--- config.mk ---
export PLATFORM = ihp-sg13g2
export DESIGN_NAME = pc_sequencer
export DESIGN_NICKNAME = d
export VERILOG_FILES = /design/src/rtl/pc_sequencer.sv
export SDC_FILE = /design/constraint.sdc
export NUM_CORES = 1
export LEC_CHECK = 0
export ABC_AREA = 1
export BUFFER_PORTS_ARGS = -buffer_cell sg13g2_buf_2
export CAP_MARGIN = 20
export CORE_UTILIZATION = 50
export DETAILED_ROUTE_END_ITERATION = 8
export HOLD_SLACK_MARGIN = 0.12
export PLACE_DENSITY = 0.77
export RECOVER_POWER = 100
export SYNTH_ARGS = -nofsm -noshare
export SYNTH_HDL_FRONTEND = slang
export SYNTH_SLANG_ARGS = --single-unit
--- constraint.sdc ---
create_clock -name clk0 -period 1.7 [get_ports clk0]
set_input_delay 0.34 -clock clk0 [delete_from_list [all_inputs] [get_ports clk0]]
set_output_delay 0.34 -clock clk0 [all_outputs]
set_load 0.02 [all_outputs]
--- src/rtl/pc_sequencer.sv ---
// Program-counter sequencer: advances the fetch address every wait_cycle+1 cycles,
// with branch redirect, stall, halt/resume and a one-cycle commit strobe.
module pc_sequencer #(
    parameter int unsigned          ADDR_WIDTH   = 16,
    parameter int unsigned          WAIT_WIDTH   = 2,
    parameter logic [ADDR_WIDTH-1:0] RESET_VECTOR = '0,
    parameter int unsigned          INC_STEP     = 1
) (
    input  logic                  clk0,
    input  logic                  reset,
    input  logic [WAIT_WIDTH-1:0] wait_cycle,
    input  logic                  stall,
    input  logic                  branch_valid,
    input  logic [ADDR_WIDTH-1:0] branch_target,
    input  logic                  halt_req,
    input  logic                  resume,
    output logic [ADDR_WIDTH-1:0] address_out,
    output logic                  commit,
    output logic                  branch_pending,
    output logic                  halted
);

    localparam logic [0:0] ST_RUN    = 1'b0;
    localparam logic [0:0] ST_HALTED = 1'b1;

    logic [0:0]            state_q, state_d;
    logic [WAIT_WIDTH-1:0] count_q, count_d;
    logic [ADDR_WIDTH-1:0] addr_d;
    logic [ADDR_WIDTH-1:0] target_q, target_d;
    logic                  commit_d;
    logic                  pending_d;
    logic                  halt_pend_q, halt_pend_d;
    logic                  halted_d;

    // State and output registers
    always_ff @(posedge clk0) begin
        if (reset) begin
            state_q        <= ST_RUN;
            count_q        <= '0;
            address_out    <= RESET_VECTOR;
            target_q       <= '0;
            commit         <= 1'b0;
            branch_pending <= 1'b0;
            halt_pend_q    <= 1'b0;
            halted         <= 1'b0;
        end else begin
            state_q        <= state_d;
            count_q        <= count_d;
            address_out    <= addr_d;
            target_q       <= target_d;
            commit         <= commit_d;
            branch_pending <= pending_d;
            halt_pend_q    <= halt_pend_d;
            halted         <= halted_d;
        end
    end

    // Next-state and next-output logic
    always_comb begin
        state_d     = state_q;
        count_d     = count_q;
        addr_d      = address_out;
        target_d    = target_q;
        commit_d    = 1'b0;
        pending_d   = branch_pending;
        halt_pend_d = halt_pend_q;
        halted_d    = halted;

        // Branch requests are captured in every state; last one wins.
        if (branch_valid) begin
            target_d  = branch_target;
            pending_d = 1'b1;
        end

        case (state_q)
            ST_RUN: begin
                if (stall) begin
                    if (halt_req) halt_pend_d = 1'b1;
                end else if (count_q < wait_cycle) begin
                    count_d = WAIT_WIDTH'(count_q + 1'b1);
                    if (halt_req) halt_pend_d = 1'b1;
                end else begin
                    // Commit point; >= lets a shrunken wait_cycle end the count at once.
                    count_d = '0;
                    if (halt_pend_q || halt_req) begin
                        state_d     = ST_HALTED;
                        halted_d    = 1'b1;
                        halt_pend_d = 1'b0;
                    end else begin
                        if (branch_valid)
                            addr_d = branch_target;
                        else if (branch_pending)
                            addr_d = target_q;
                        else
                            addr_d = ADDR_WIDTH'(address_out + ADDR_WIDTH'(INC_STEP));
                        commit_d  = 1'b1;
                        pending_d = 1'b0;
                    end
                end
            end
            ST_HALTED: begin
                count_d = '0;
                if (resume) begin
                    state_d  = ST_RUN;
                    halted_d = 1'b0;
                end
            end
            default: begin
                state_d  = ST_RUN;
                halted_d = 1'b0;
            end
        endcase
    end

endmodule

==> results.md, run 1 <==
- Synth Area per Inst: 14.19 sq um
- Row cnt: 22
- Reg-to-Reg End: address_out[13]
- Synth cell types: 24
- Non-filler cells, final: 364
- Leakage: 176.2 nW
- Arrival time at the worst endpoint: 1.65 ns
- Outcome: finished, final reports clean
- Post-route cell area: 4581 sq um
- N_diodes: 0
- Kind of critical path: register to register
- DR WL/cell: 20.48 um
- Fin crit period: 1.539 ns
- Layout cell share with drive strength beyond 1: 9.890%
- Worst Skew: 0.005858 ns
- Reg-to-reg startpoint: address_out[1]
- Final wirelength: 7.455 mm
- Power density cells: 412.7 nW/um^2
- Design Power: 1.891 mW
- Tapcell count: 0
- WHS Endpoint: halt_pend_q
- Hold Violations, Final: 0
- Delay-heaviest family, CP: simple AND/OR/NAND/NOR gates
- Critical Path Slowest Stage Cell: dfrbpq_1
- Setup tns final: 0 ns
- Switching Power: 0.3344 mW
- Initial cell density of the core: 52.35%
- Worst-Skew Late Latency: 0.23 ns
- WHS Path Cells: 2
- Area after DPL: 4462 sq um
- DR DRC count: 0
- #FFs+latches synth: 39
- Worst setup EP type: register
- Clock Power Share: 21.2%
- MaxCap Viol Count: 0
- Sequential-to-total area share from yosys stat: 50.80%
- Post-synth top area share: 50.80%
- FMAX: 649.7 MHz
- Htree depth: 3
- Root Buffer: buf_4
- Layout area overhead: 21.80%
- CTS Hold Bufs: 0
- Hold Crit Start: halt_pend_q
- Most common cell after layout, fill and taps aside: nand2_1
- Vias: 1936
- RSZ-0062 raised after global routing: false
- Mapped Area: 3761 sq um
- Sw frac: 17.69%
- First-pass GRT wire length: 11.97 mm
- Input/output buffers: 42
- Synth area leaders: dfrbpq_1 (51%), o21ai_1 (8.7%), nand2_1 (8.5%), a21oi_1 (6.3%), inv_1 (5.4%)
- Class of the worst hold path: register to register
- Number of cells on the critical path: 10
- Slew HR: 92.06%
- Clk slew on worst S/H paths: 0.05 ns
- Max Root-Sink Buffers: 2
- Layout net count: 389
- CTS Buf Count: 9
- Worst Tran Pin Value: 0.1990 ns
- CP Cell Sequence: nand2_2 > nor3_2 > nand4_1 > nor3_2 > nand4_1 > nor3_2 > buf_1 > o21ai_1 > o21ai_1 > a21oi_1
- Die X: 121.7 um
- Crit-path max FO: 4
- CP dominant cell by count: nor3_2
- GRT Overall Usage: 7.374%
- Initial antenna violation count: 0
- Largest net degree at the start of global routing: 9
- Sink Count: 39
- R2R Setup Slk: 0.16 ns
- Library cell with the largest summed area after synthesis: dfrbpq_1
- Vias in the first global route: 1981
- VDD IR max: 0.003621 V
- Max-fanout violation count: 0
- CTS tree: built
- Min Hold Slack: 0.2919 ns
- Hpwl dp: 5.904 mm
- Antenna-violating nets left: 0
- Final setup fails: 0
- Final slew viol count: 0
- Worst stage delay on the critical path: 0.23 ns
- Logic pwr share: 9.4%
- TritonRoute pass-1 iters: 4
- Share of power burned in registers: 69.4%
- Core Region: 7185 sq um
- Die H: 121.7 um
- Cells after Synth: 265
- Cell Count Post-Placement: 351
- Ports: 43
- Most frequent cells in the layout: nand2_1 (44), buf_1 (40), tiehi (39)
- Worst Reg-to-Reg Cells: 10
- Die area: 14820 sq um
- Crit path buf inv count: 1
- Vias per inst: 5.319
- Period utilisation layout: 90.55%
- CP required: 1.81 ns
- DRT iter0 DRCs: 141
- Internal power: 1.556 mW
- Overflow after GRT: 0
- Ys Warns: 1
- RD Place Congestion: 0.4855
- Startpoint types: register
[kinds of logic after synthesis]
kind of cell / count (synthesis) / share of synthesized area [%]
AOI/OAI and AO/OA: 69 / 17.41
xor gates and xnor gates: 3 / 1.158
buffers and inverters: 47 / 7.333
DFF: 39 / 50.80
other: 1 / 0.1930
and+or+nand+nor: 106 / 23.11
[cell usage after synthesis]
| library cell | n |
|---|---|
| buf_2 | 1 |
| a21oi_2 | 1 |
| nand4_1 | 2 |
| o21ai_1 | 36 |
| and2_1 | 1 |
| xnor2_1 | 1 |
| dfrbpq_1 | 39 |
| a21o_1 | 1 |
| a21oi_1 | 26 |
| nand3b_1 | 2 |
| nor3_1 | 4 |
| nand2_1 | 44 |
| nand2b_1 | 5 |
| buf_1 | 9 |
| nand3_1 | 8 |
| a221oi_1 | 3 |
| tiehi | 1 |
| nor2b_1 | 10 |
| nor2_1 | 26 |
| inv_1 | 37 |
| nor3_2 | 3 |
| xor2_1 | 2 |
| a22oi_1 | 2 |
| nand2_2 | 1 |
[tightest hold or removal path, stage by stage, from the launching register on]
cell	delay (ns)
dfrbpq_1	0.18
a21oi_1	0.04
nor3_1	0.04
[stage by stage]
step	setup slack (ns)	utilization, %
finish	0.1607	63.76
global route	0.004311	63.76
CTS	0.1239	63.99
detailed placement	0.1333	62.10
global placement	0.1470	62.10
floorplan	0.2271	-
[state kept, by name (all words and copies together), names as in the netlist]
name            cells
halted              1
address_out        16
halt_pend_q         1
count_q             2
target_q           16
state_q             1
commit              1
branch_pending      1
[layout make-up]
class	instances	area [sq um]
Inverter	37	201.4
Clock inverter	1	5.443
Multi-Input combinational cell	178	1568
Clock buffer	9	130.6
Fill cell	412	2604
Sequential cell	39	1912
Timing Repair Buffer	61	480.8
Tie cell	39	283.0
[per-layer routing]
metal | routed length [um] | global-route usage [%]
Metal3 | 3373 | 11.55
Metal5 | 0 | 0
Metal4 | 113 | 0
Metal2 | 3968 | 18.78
[power by group through the flow]
stage               combinational, mW  sequential, mW  clock [mW]
finish                          0.178            1.31       0.400
global route                    0.200            1.32       0.445
CTS                             0.181            1.31       0.410
detailed placement              0.180            1.33           0
global placement                0.176            1.33           0
floorplan                       0.107            1.33           0
[worst max-delay path by stage]
stage                    from               to  slack [ns]
3_3_place_gp   address_out[0]  address_out[15]        0.15
4_1_cts        address_out[0]  address_out[14]        0.12
6_report       address_out[1]  address_out[13]        0.16
5_1_grt        address_out[1]  address_out[14]       0.004
3_5_place_dp   address_out[0]  address_out[14]        0.13
2_1_floorplan  address_out[0]  address_out[15]        0.23
[repair_timing]
| action | 4_1_cts | 5_1_grt |
|---|---|---|
| setup endpoints to repair | 0 | 2 |
| resized for setup | 0 | 1 |
| setup buffers | 0 | 3 |
No activity file was read; power rests on OpenSTA's default activity.
==> inputs of run 2 (changes only) <==
--- a/config.mk
+++ b/config.mk
@@ -13,6 +13,7 @@
 export HOLD_SLACK_MARGIN = 0.12
 export PLACE_DENSITY = 0.77
 export RECOVER_POWER = 100
+export REMOVE_ABC_BUFFERS = 1
 export SYNTH_ARGS = -nofsm -noshare
 export SYNTH_HDL_FRONTEND = slang
 export SYNTH_SLANG_ARGS = --single-unit
==> run 2 against run 1 <==
Combinational power hardly changed; design area is 1.3% higher; hold slack worse by 0.021 ns; sequential share of layout area is 0.52 points lower; clock-buffer cell count stayed put; die area stayed put; first-iteration DRC count is 49% lower.
==> results.md, run 2 (synthesis gave the netlist of run 1 again) <==
- Clk slew on worst S/H paths: 0.04 ns (about the same)
- DR DRC count: 0 (unchanged)
- Overflow after GRT: 0 (unchanged)
- Ports: 43 (unchanged)
- CP required: 1.81 ns (about the same)
- CTS tree: built
- Most common cell after layout, fill and taps aside: nand2_1
- GRT Overall Usage: 7.198% (-0.18 points)
- Non-filler cells, final: 368 (+1.1%)
- Worst Reg-to-Reg Cells: 12 (+2)
- DRT iter0 DRCs: 72 (-49%)
- Max-fanout violation count: 0 (unchanged)
- Worst setup margin: 0.1351 ns (-0.02565 ns)
- Initial antenna violation count: 0 (unchanged)
- Core Region: 7185 sq um (unchanged)
- Layout cell share with drive strength beyond 1: 14.67% (+4.8 points)
- Final wirelength: 7.457 mm (about the same)
- Most frequent cells in the layout: nand2_1 (44), tiehi (39), inv_1 (38), buf_2 (38), dfrbpq_1 (37)
- Area after DPL: 4467 sq um (+0.12%)
- Layout area overhead: 23.44%
- Logic pwr share: 9.5% (about the same)
- Htree depth: 3 (unchanged)
- Crit-path max FO: 4 (unchanged)
- Sink Count: 39 (unchanged)
- Worst Skew: 0.002510 ns (-0.003348 ns)
- TritonRoute pass-1 iters: 6 (+2)
- Cell Count Post-Placement: 351 (unchanged)
- Hold Violations, Final: 0 (unchanged)
- Slew HR: 91.97% (-0.095 points)
- FMAX: 639.0 MHz (-1.6%)
- Worst setup EP type: register
- Leakage: 176.2 nW (about the same)
- Sw frac: 17.52% (-0.17 points)
- Final slew viol count: 0 (unchanged)
- Die X: 121.7 um (unchanged)
- MaxCap Viol Count: 0 (unchanged)
- DR WL/cell: 20.26 um (-1.1%)
- Vias: 1958 (+1.1%)
- VDD IR max: 0.004581 V (+27%)
- Post-Place Worst Slack: 0.05082 ns (-0.08247 ns)
- Worst-Skew Late Latency: 0.22 ns (about the same)
- Final setup fails: 0 (unchanged)
- Die area: 14820 sq um (unchanged)
- CTS Hold Bufs: 0 (unchanged)
- N_diodes: 0 (unchanged)
- Vias in the first global route: 1906 (-3.8%)
- First-pass GRT wire length: 11.67 mm (-2.5%)
- Input/output buffers: 42 (unchanged)
- Switching Power: 0.3313 mW (-0.94%)
- Fin crit period: 1.565 ns (+0.02565 ns)
- Class of the worst hold path: input pin to register
- Kind of critical path: register to register
- Design Power: 1.891 mW (about the same)
- Share of power burned in registers: 69.4% (about the same)
- Row cnt: 22 (unchanged)
- Power density cells: 407.4 nW/um^2 (-1.3%)
- Vias per inst: 5.321 (about the same)
- Layout net count: 393 (+1.0%)
- Die H: 121.7 um (unchanged)
- Period utilisation layout: 92.05% (+1.5 points)
- Post-route cell area: 4643 sq um (+1.3%)
- Hpwl dp: 5.783 mm (-2.0%)
- RD Place Congestion: 0.4648 (-4.3%)
- WHS Path Cells: 2 (unchanged)
- Clock Power Share: 21.0% (-0.2 points)
- CTS Buf Count: 9 (unchanged)
- Biggest registers after layout: address_out (16), target_q (16), count_q (2)
- Root Buffer: buf_4
- Startpoint types: register
- Initial cell density of the core: 52.35% (unchanged)
- Outcome: finished, final reports clean
- Tapcell count: 0 (unchanged)
- Arrival time at the worst endpoint: 1.67 ns (+0.02 ns)
- Largest net degree at the start of global routing: 9 (unchanged)
- Worst Tran Pin Value: 0.2014 ns (+0.002373 ns)
- Internal power: 1.560 mW (+0.24%)
- Antenna-violating nets left: 0 (unchanged)
- Setup tns final: 0 ns (unchanged)
- Max Root-Sink Buffers: 2 (unchanged)
[run 2: cell count changes in the layout (fill, tap and decap cells not counted), sizes merged]
cell / previous run / this run
buf: 70 / 74
[run 2: path summary, 6_finish.rpt]
path                   from              end  slack [ns]
max          address_out[1]  address_out[15]        0.14
min                   reset          state_q        0.27
max reg2reg  address_out[1]  address_out[15]        0.14
min reg2reg     halt_pend_q      halt_pend_q        0.29
[run 2: layout make-up]
cell class,count,area [sq um]
clock buffer,9,130.6
fill,395,2542
sequential,39,1914
multi-input combinational,178,1568
timing repair buffer,65,540.7
clock inverter,1,5.443
inverter,37,201.4
tie,39,283.0
[run 2: critical path, stage by stage (launching register included)]
cell,delay [ns]
dfrbpq_2,0.22
nand2_2,0.08
nor3_2,0.12
nand4_1,0.12
buf_2,0.11
nor3_2,0.12
nand4_1,0.12
buf_2,0.12
nor3_2,0.16
nand3_1,0.10
nand3_1,0.06
nand2_1,0.07
a21oi_2,0.06
[run 2: routing by layer]
| layer | global-route usage (%) | vias up | wire [um] |
|---|---|---|---|
| Metal1 | - | 1059 | - |
| Metal5 | 0 | - | 3 |
| Metal3 | 10.78 | 34 | 3119 |
| Metal4 | 0 | 2 | 223 |
| Metal2 | 18.97 | 863 | 4109 |
[run 2: timing repair]
action | 4_1_cts | 5_1_grt
endpoints found under the hold margin | 0 | 0
endpoints found under the setup margin | 0 | 4
setup buffers | 0 | 7
resized for setup | 0 | 2
[run 2: power by group through the flow]
stage / Clock [mW] / Combinational, mW / Sequential [mW]
after floorplan: 0 / 0.0965 / 1.33
after global placement: 0 / 0.176 / 1.33
after detailed placement: 0 / 0.180 / 1.33
after CTS: 0.413 / 0.180 / 1.31
after global routing: 0.446 / 0.203 / 1.32
final: 0.398 / 0.180 / 1.31
[run 2: through the flow]
stage | utilization, % | hold slack, ns
floorplan | - | 0.2696
global placement | 62.17 | 0.2862
detailed placement | 62.17 | 0.2861
CTS | 64.07 | 0.2684
global route | 64.62 | 0.2667
finish | 64.62 | 0.2711
==> inputs of run 3 (changes only) <==
--- a/config.mk
+++ b/config.mk
@@ -8,10 +8,10 @@
 export ABC_AREA = 1
 export BUFFER_PORTS_ARGS = -buffer_cell sg13g2_buf_2
 export CAP_MARGIN = 20
-export CORE_UTILIZATION = 50
+export CORE_UTILIZATION = 55
 export DETAILED_ROUTE_END_ITERATION = 8
 export HOLD_SLACK_MARGIN = 0.12
-export PLACE_DENSITY = 0.77
+export PLACE_DENSITY = 0.84
 export RECOVER_POWER = 100
 export REMOVE_ABC_BUFFERS = 1
 export SYNTH_ARGS = -nofsm -noshare
==> run 3 against run 2 <==
Fmax shrank 0.39%; die area shrank 6.5%; global-route usage rose by 0.34 points; hold slack gained 0.034 ns; via count down 3.7%; core utilization up 5.5 points; design area decreased by 1.6%.
==> results.md, run 3 (synthesis gave the netlist of run 1 again) <==
- Outcome: finished, final reports clean
- WHS Path Cells: 2 (unchanged)
- Reg-to-Reg End: address_out[15]
- Antenna-violating nets left: 0 (unchanged)
- DRT iter0 DRCs: 80 (+11%)
- Post-CTS Setup Inserts: 0 (unchanged)
- Biggest registers after layout: address_out (16), target_q (16), count_q (2)
- N_diodes: 0 (unchanged)
- Logic pwr share: 9.4% (about the same)
- DR WL/cell: 19.91 um (-1.7%)
- Final slew viol count: 0 (unchanged)
- TritonRoute pass-1 iters: 5 (-1)
- GRT Overall Usage: 7.534% (+0.34 points)
- Arrival time at the worst endpoint: 1.67 ns (about the same)
- Clk slew on worst S/H paths: 0.04 ns (about the same)
- Layout cell share with drive strength beyond 1: 9.945% (-4.7 points)
- Hold Violations, Final: 0 (unchanged)
- Sw frac: 17.43% (-0.081 points)
- Layout net count: 387 (-1.5%)
- Initial antenna violation count: 0 (unchanged)
- MaxCap Viol Count: 0 (unchanged)
- Period utilisation layout: 92.42% (+0.36 points)
- Share of power burned in registers: 69.6% (+0.2 points)
- Slew HR: 92.21% (+0.25 points)
- Final setup fails: 0 (unchanged)
- RSZ-0062 raised after global routing: false
- CP required: 1.80 ns (about the same)
- Vias in the first global route: 1897 (-0.47%)
- R2R Setup Slk: 0.13 ns (about the same)
- Startpoint types: register
- Worst setup path startpoint: address_out[0]
- CTS Buf Count: 9 (unchanged)
- Max Root-Sink Buffers: 2 (unchanged)
- Worst-Skew Late Latency: 0.22 ns (about the same)
- First-pass GRT wire length: 11.59 mm (-0.68%)
- VDD IR max: 0.003408 V (-26%)
- Core Region: 6516 sq um (-9.3%)
- Reg-to-reg startpoint: address_out[0]
- RD Place Congestion: 0.4666 (+0.39%)
- FMAX: 636.5 MHz (-0.39%)
- Worst Reg-to-Reg Cells: 12 (unchanged)
- Most common cell after layout, fill and taps aside: nand2_1
- Initial cell density of the core: 57.73% (+5.4 points)
- Vias: 1886 (-3.7%)
- CTS Hold Bufs: 0 (unchanged)
- WHS Endpoint: target_q[15]
- Tapcell count: 0 (unchanged)
- Power density cells: 412.8 nW/um^2 (+1.3%)
- Vias per inst: 5.210 (-2.1%)
- Ports: 43 (unchanged)
- Crit-path max FO: 5 (+1)
- Setup tns final: 0 ns (unchanged)
- Kind of critical path: register to register
- Leakage: 135.2 nW (-23%)
- Largest net degree at the start of global routing: 9 (unchanged)
- Input/output buffers: 42 (unchanged)
- Util after Layout: 70.09% (+5.5 points)
- Row cnt: 21 (-4.5%)
- Worst setup EP type: register
- Class of the worst hold path: register to register
- Hpwl dp: 5.836 mm (+0.93%)
- Clock Power Share: 21.0% (about the same)
- Switching Power: 0.3287 mW (-0.79%)
- Final wirelength: 7.208 mm (-3.3%)
- Die H: 117.7 um (-3.3%)
- Sink Count: 39 (unchanged)
- Die area: 13850 sq um (-6.5%)
- Root Buffer: buf_4
- CTS resizes: 0 (unchanged)
- Overflow after GRT: 0 (unchanged)
- Die X: 117.7 um (-3.3%)
- Most frequent cells in the layout: nand2_1 (44), dfrbpq_1 (39), tiehi (39)
- Hold Crit Start: target_q[15]
- Internal power: 1.556 mW (-0.23%)
- Max-fanout violation count: 0 (unchanged)
- CTS tree: built
- DR DRC count: 0 (unchanged)
- Htree depth: 3 (unchanged)
- Worst Tran Pin Value: 0.1952 ns (-0.006189 ns)
- Layout area overhead: 21.42%
- Worst Skew: 0.003116 ns (+0.0006066 ns)
- Fin crit period: 1.571 ns (+0.006124 ns)
run 3: cell count changes in the layout (fill, tap and decap cells not counted), sizes merged:
cell and delta:
buf -6
run 3: power by group through the flow:
stage,clock network (mW),registers [mW],logic (mW)
global route,0.436,1.32,0.200
global placement,0,1.33,0.176
floorplan,0,1.33,0.0965
detailed placement,0,1.33,0.180
CTS,0.406,1.31,0.180
finish,0.396,1.31,0.177
run 3: cell type report:
class	count	area (sq um)
Sequential cell	39	1911
Fill cell	348	1949
Clock buffer	9	130.6
Inverter	37	201.4
Multi-Input combinational cell	178	1568
Tie cell	39	283.0
Timing Repair Buffer	59	468.1
Clock inverter	1	5.443
run 3: worst max-delay path, stage by stage, from the launching register on:
cell and delay [ns]:
dfrbpq_1 0.24, nand2_2 0.10, nor3_2 0.10, nand4_1 0.17, nor3_2 0.17, nand4_1 0.14
buf_2 0.12, nor3_2 0.14, nand2_1 0.08, nand2_1 0.04, nand3_1 0.07, nand2_1 0.05
a21oi_2 0.05
run 3: how the worst max path moves through the flow:
stage / to / slack (ns) / cells after the start
2_1_floorplan: address_out[3] / 0.21 / 10
3_3_place_gp: address_out[15] / 0.15 / 11
3_5_place_dp: address_out[15] / 0.13 / 11
4_1_cts: address_out[15] / 0.12 / 11
5_1_grt: address_out[14] / 0.02 / 10
6_report: address_out[15] / 0.13 / 12
run 3: layer usage:
layer   routed length (um)  track usage (%)  up-vias
Metal2                4095            20.25      786
Metal5                   2                0        -
Metal3                2864            10.99       53
Metal1                   -                -     1045
Metal4                 245           0.1033        2
run 3: stage by stage:
step,area [sq um],hold slack [ns],setup WS [ns],power [mW],std cells
3_5_place_dp,4462,0.2965,0.1292,1.507,351
3_3_place_gp,4462,0.2834,0.1548,1.502,351
5_1_grt,4567,0.2964,0.01552,1.952,362
2_1_floorplan,3963,0.2696,0.2054,1.429,293
6_report,4567,0.3050,0.1289,1.885,362
4_1_cts,4598,0.2831,0.1188,1.900,361
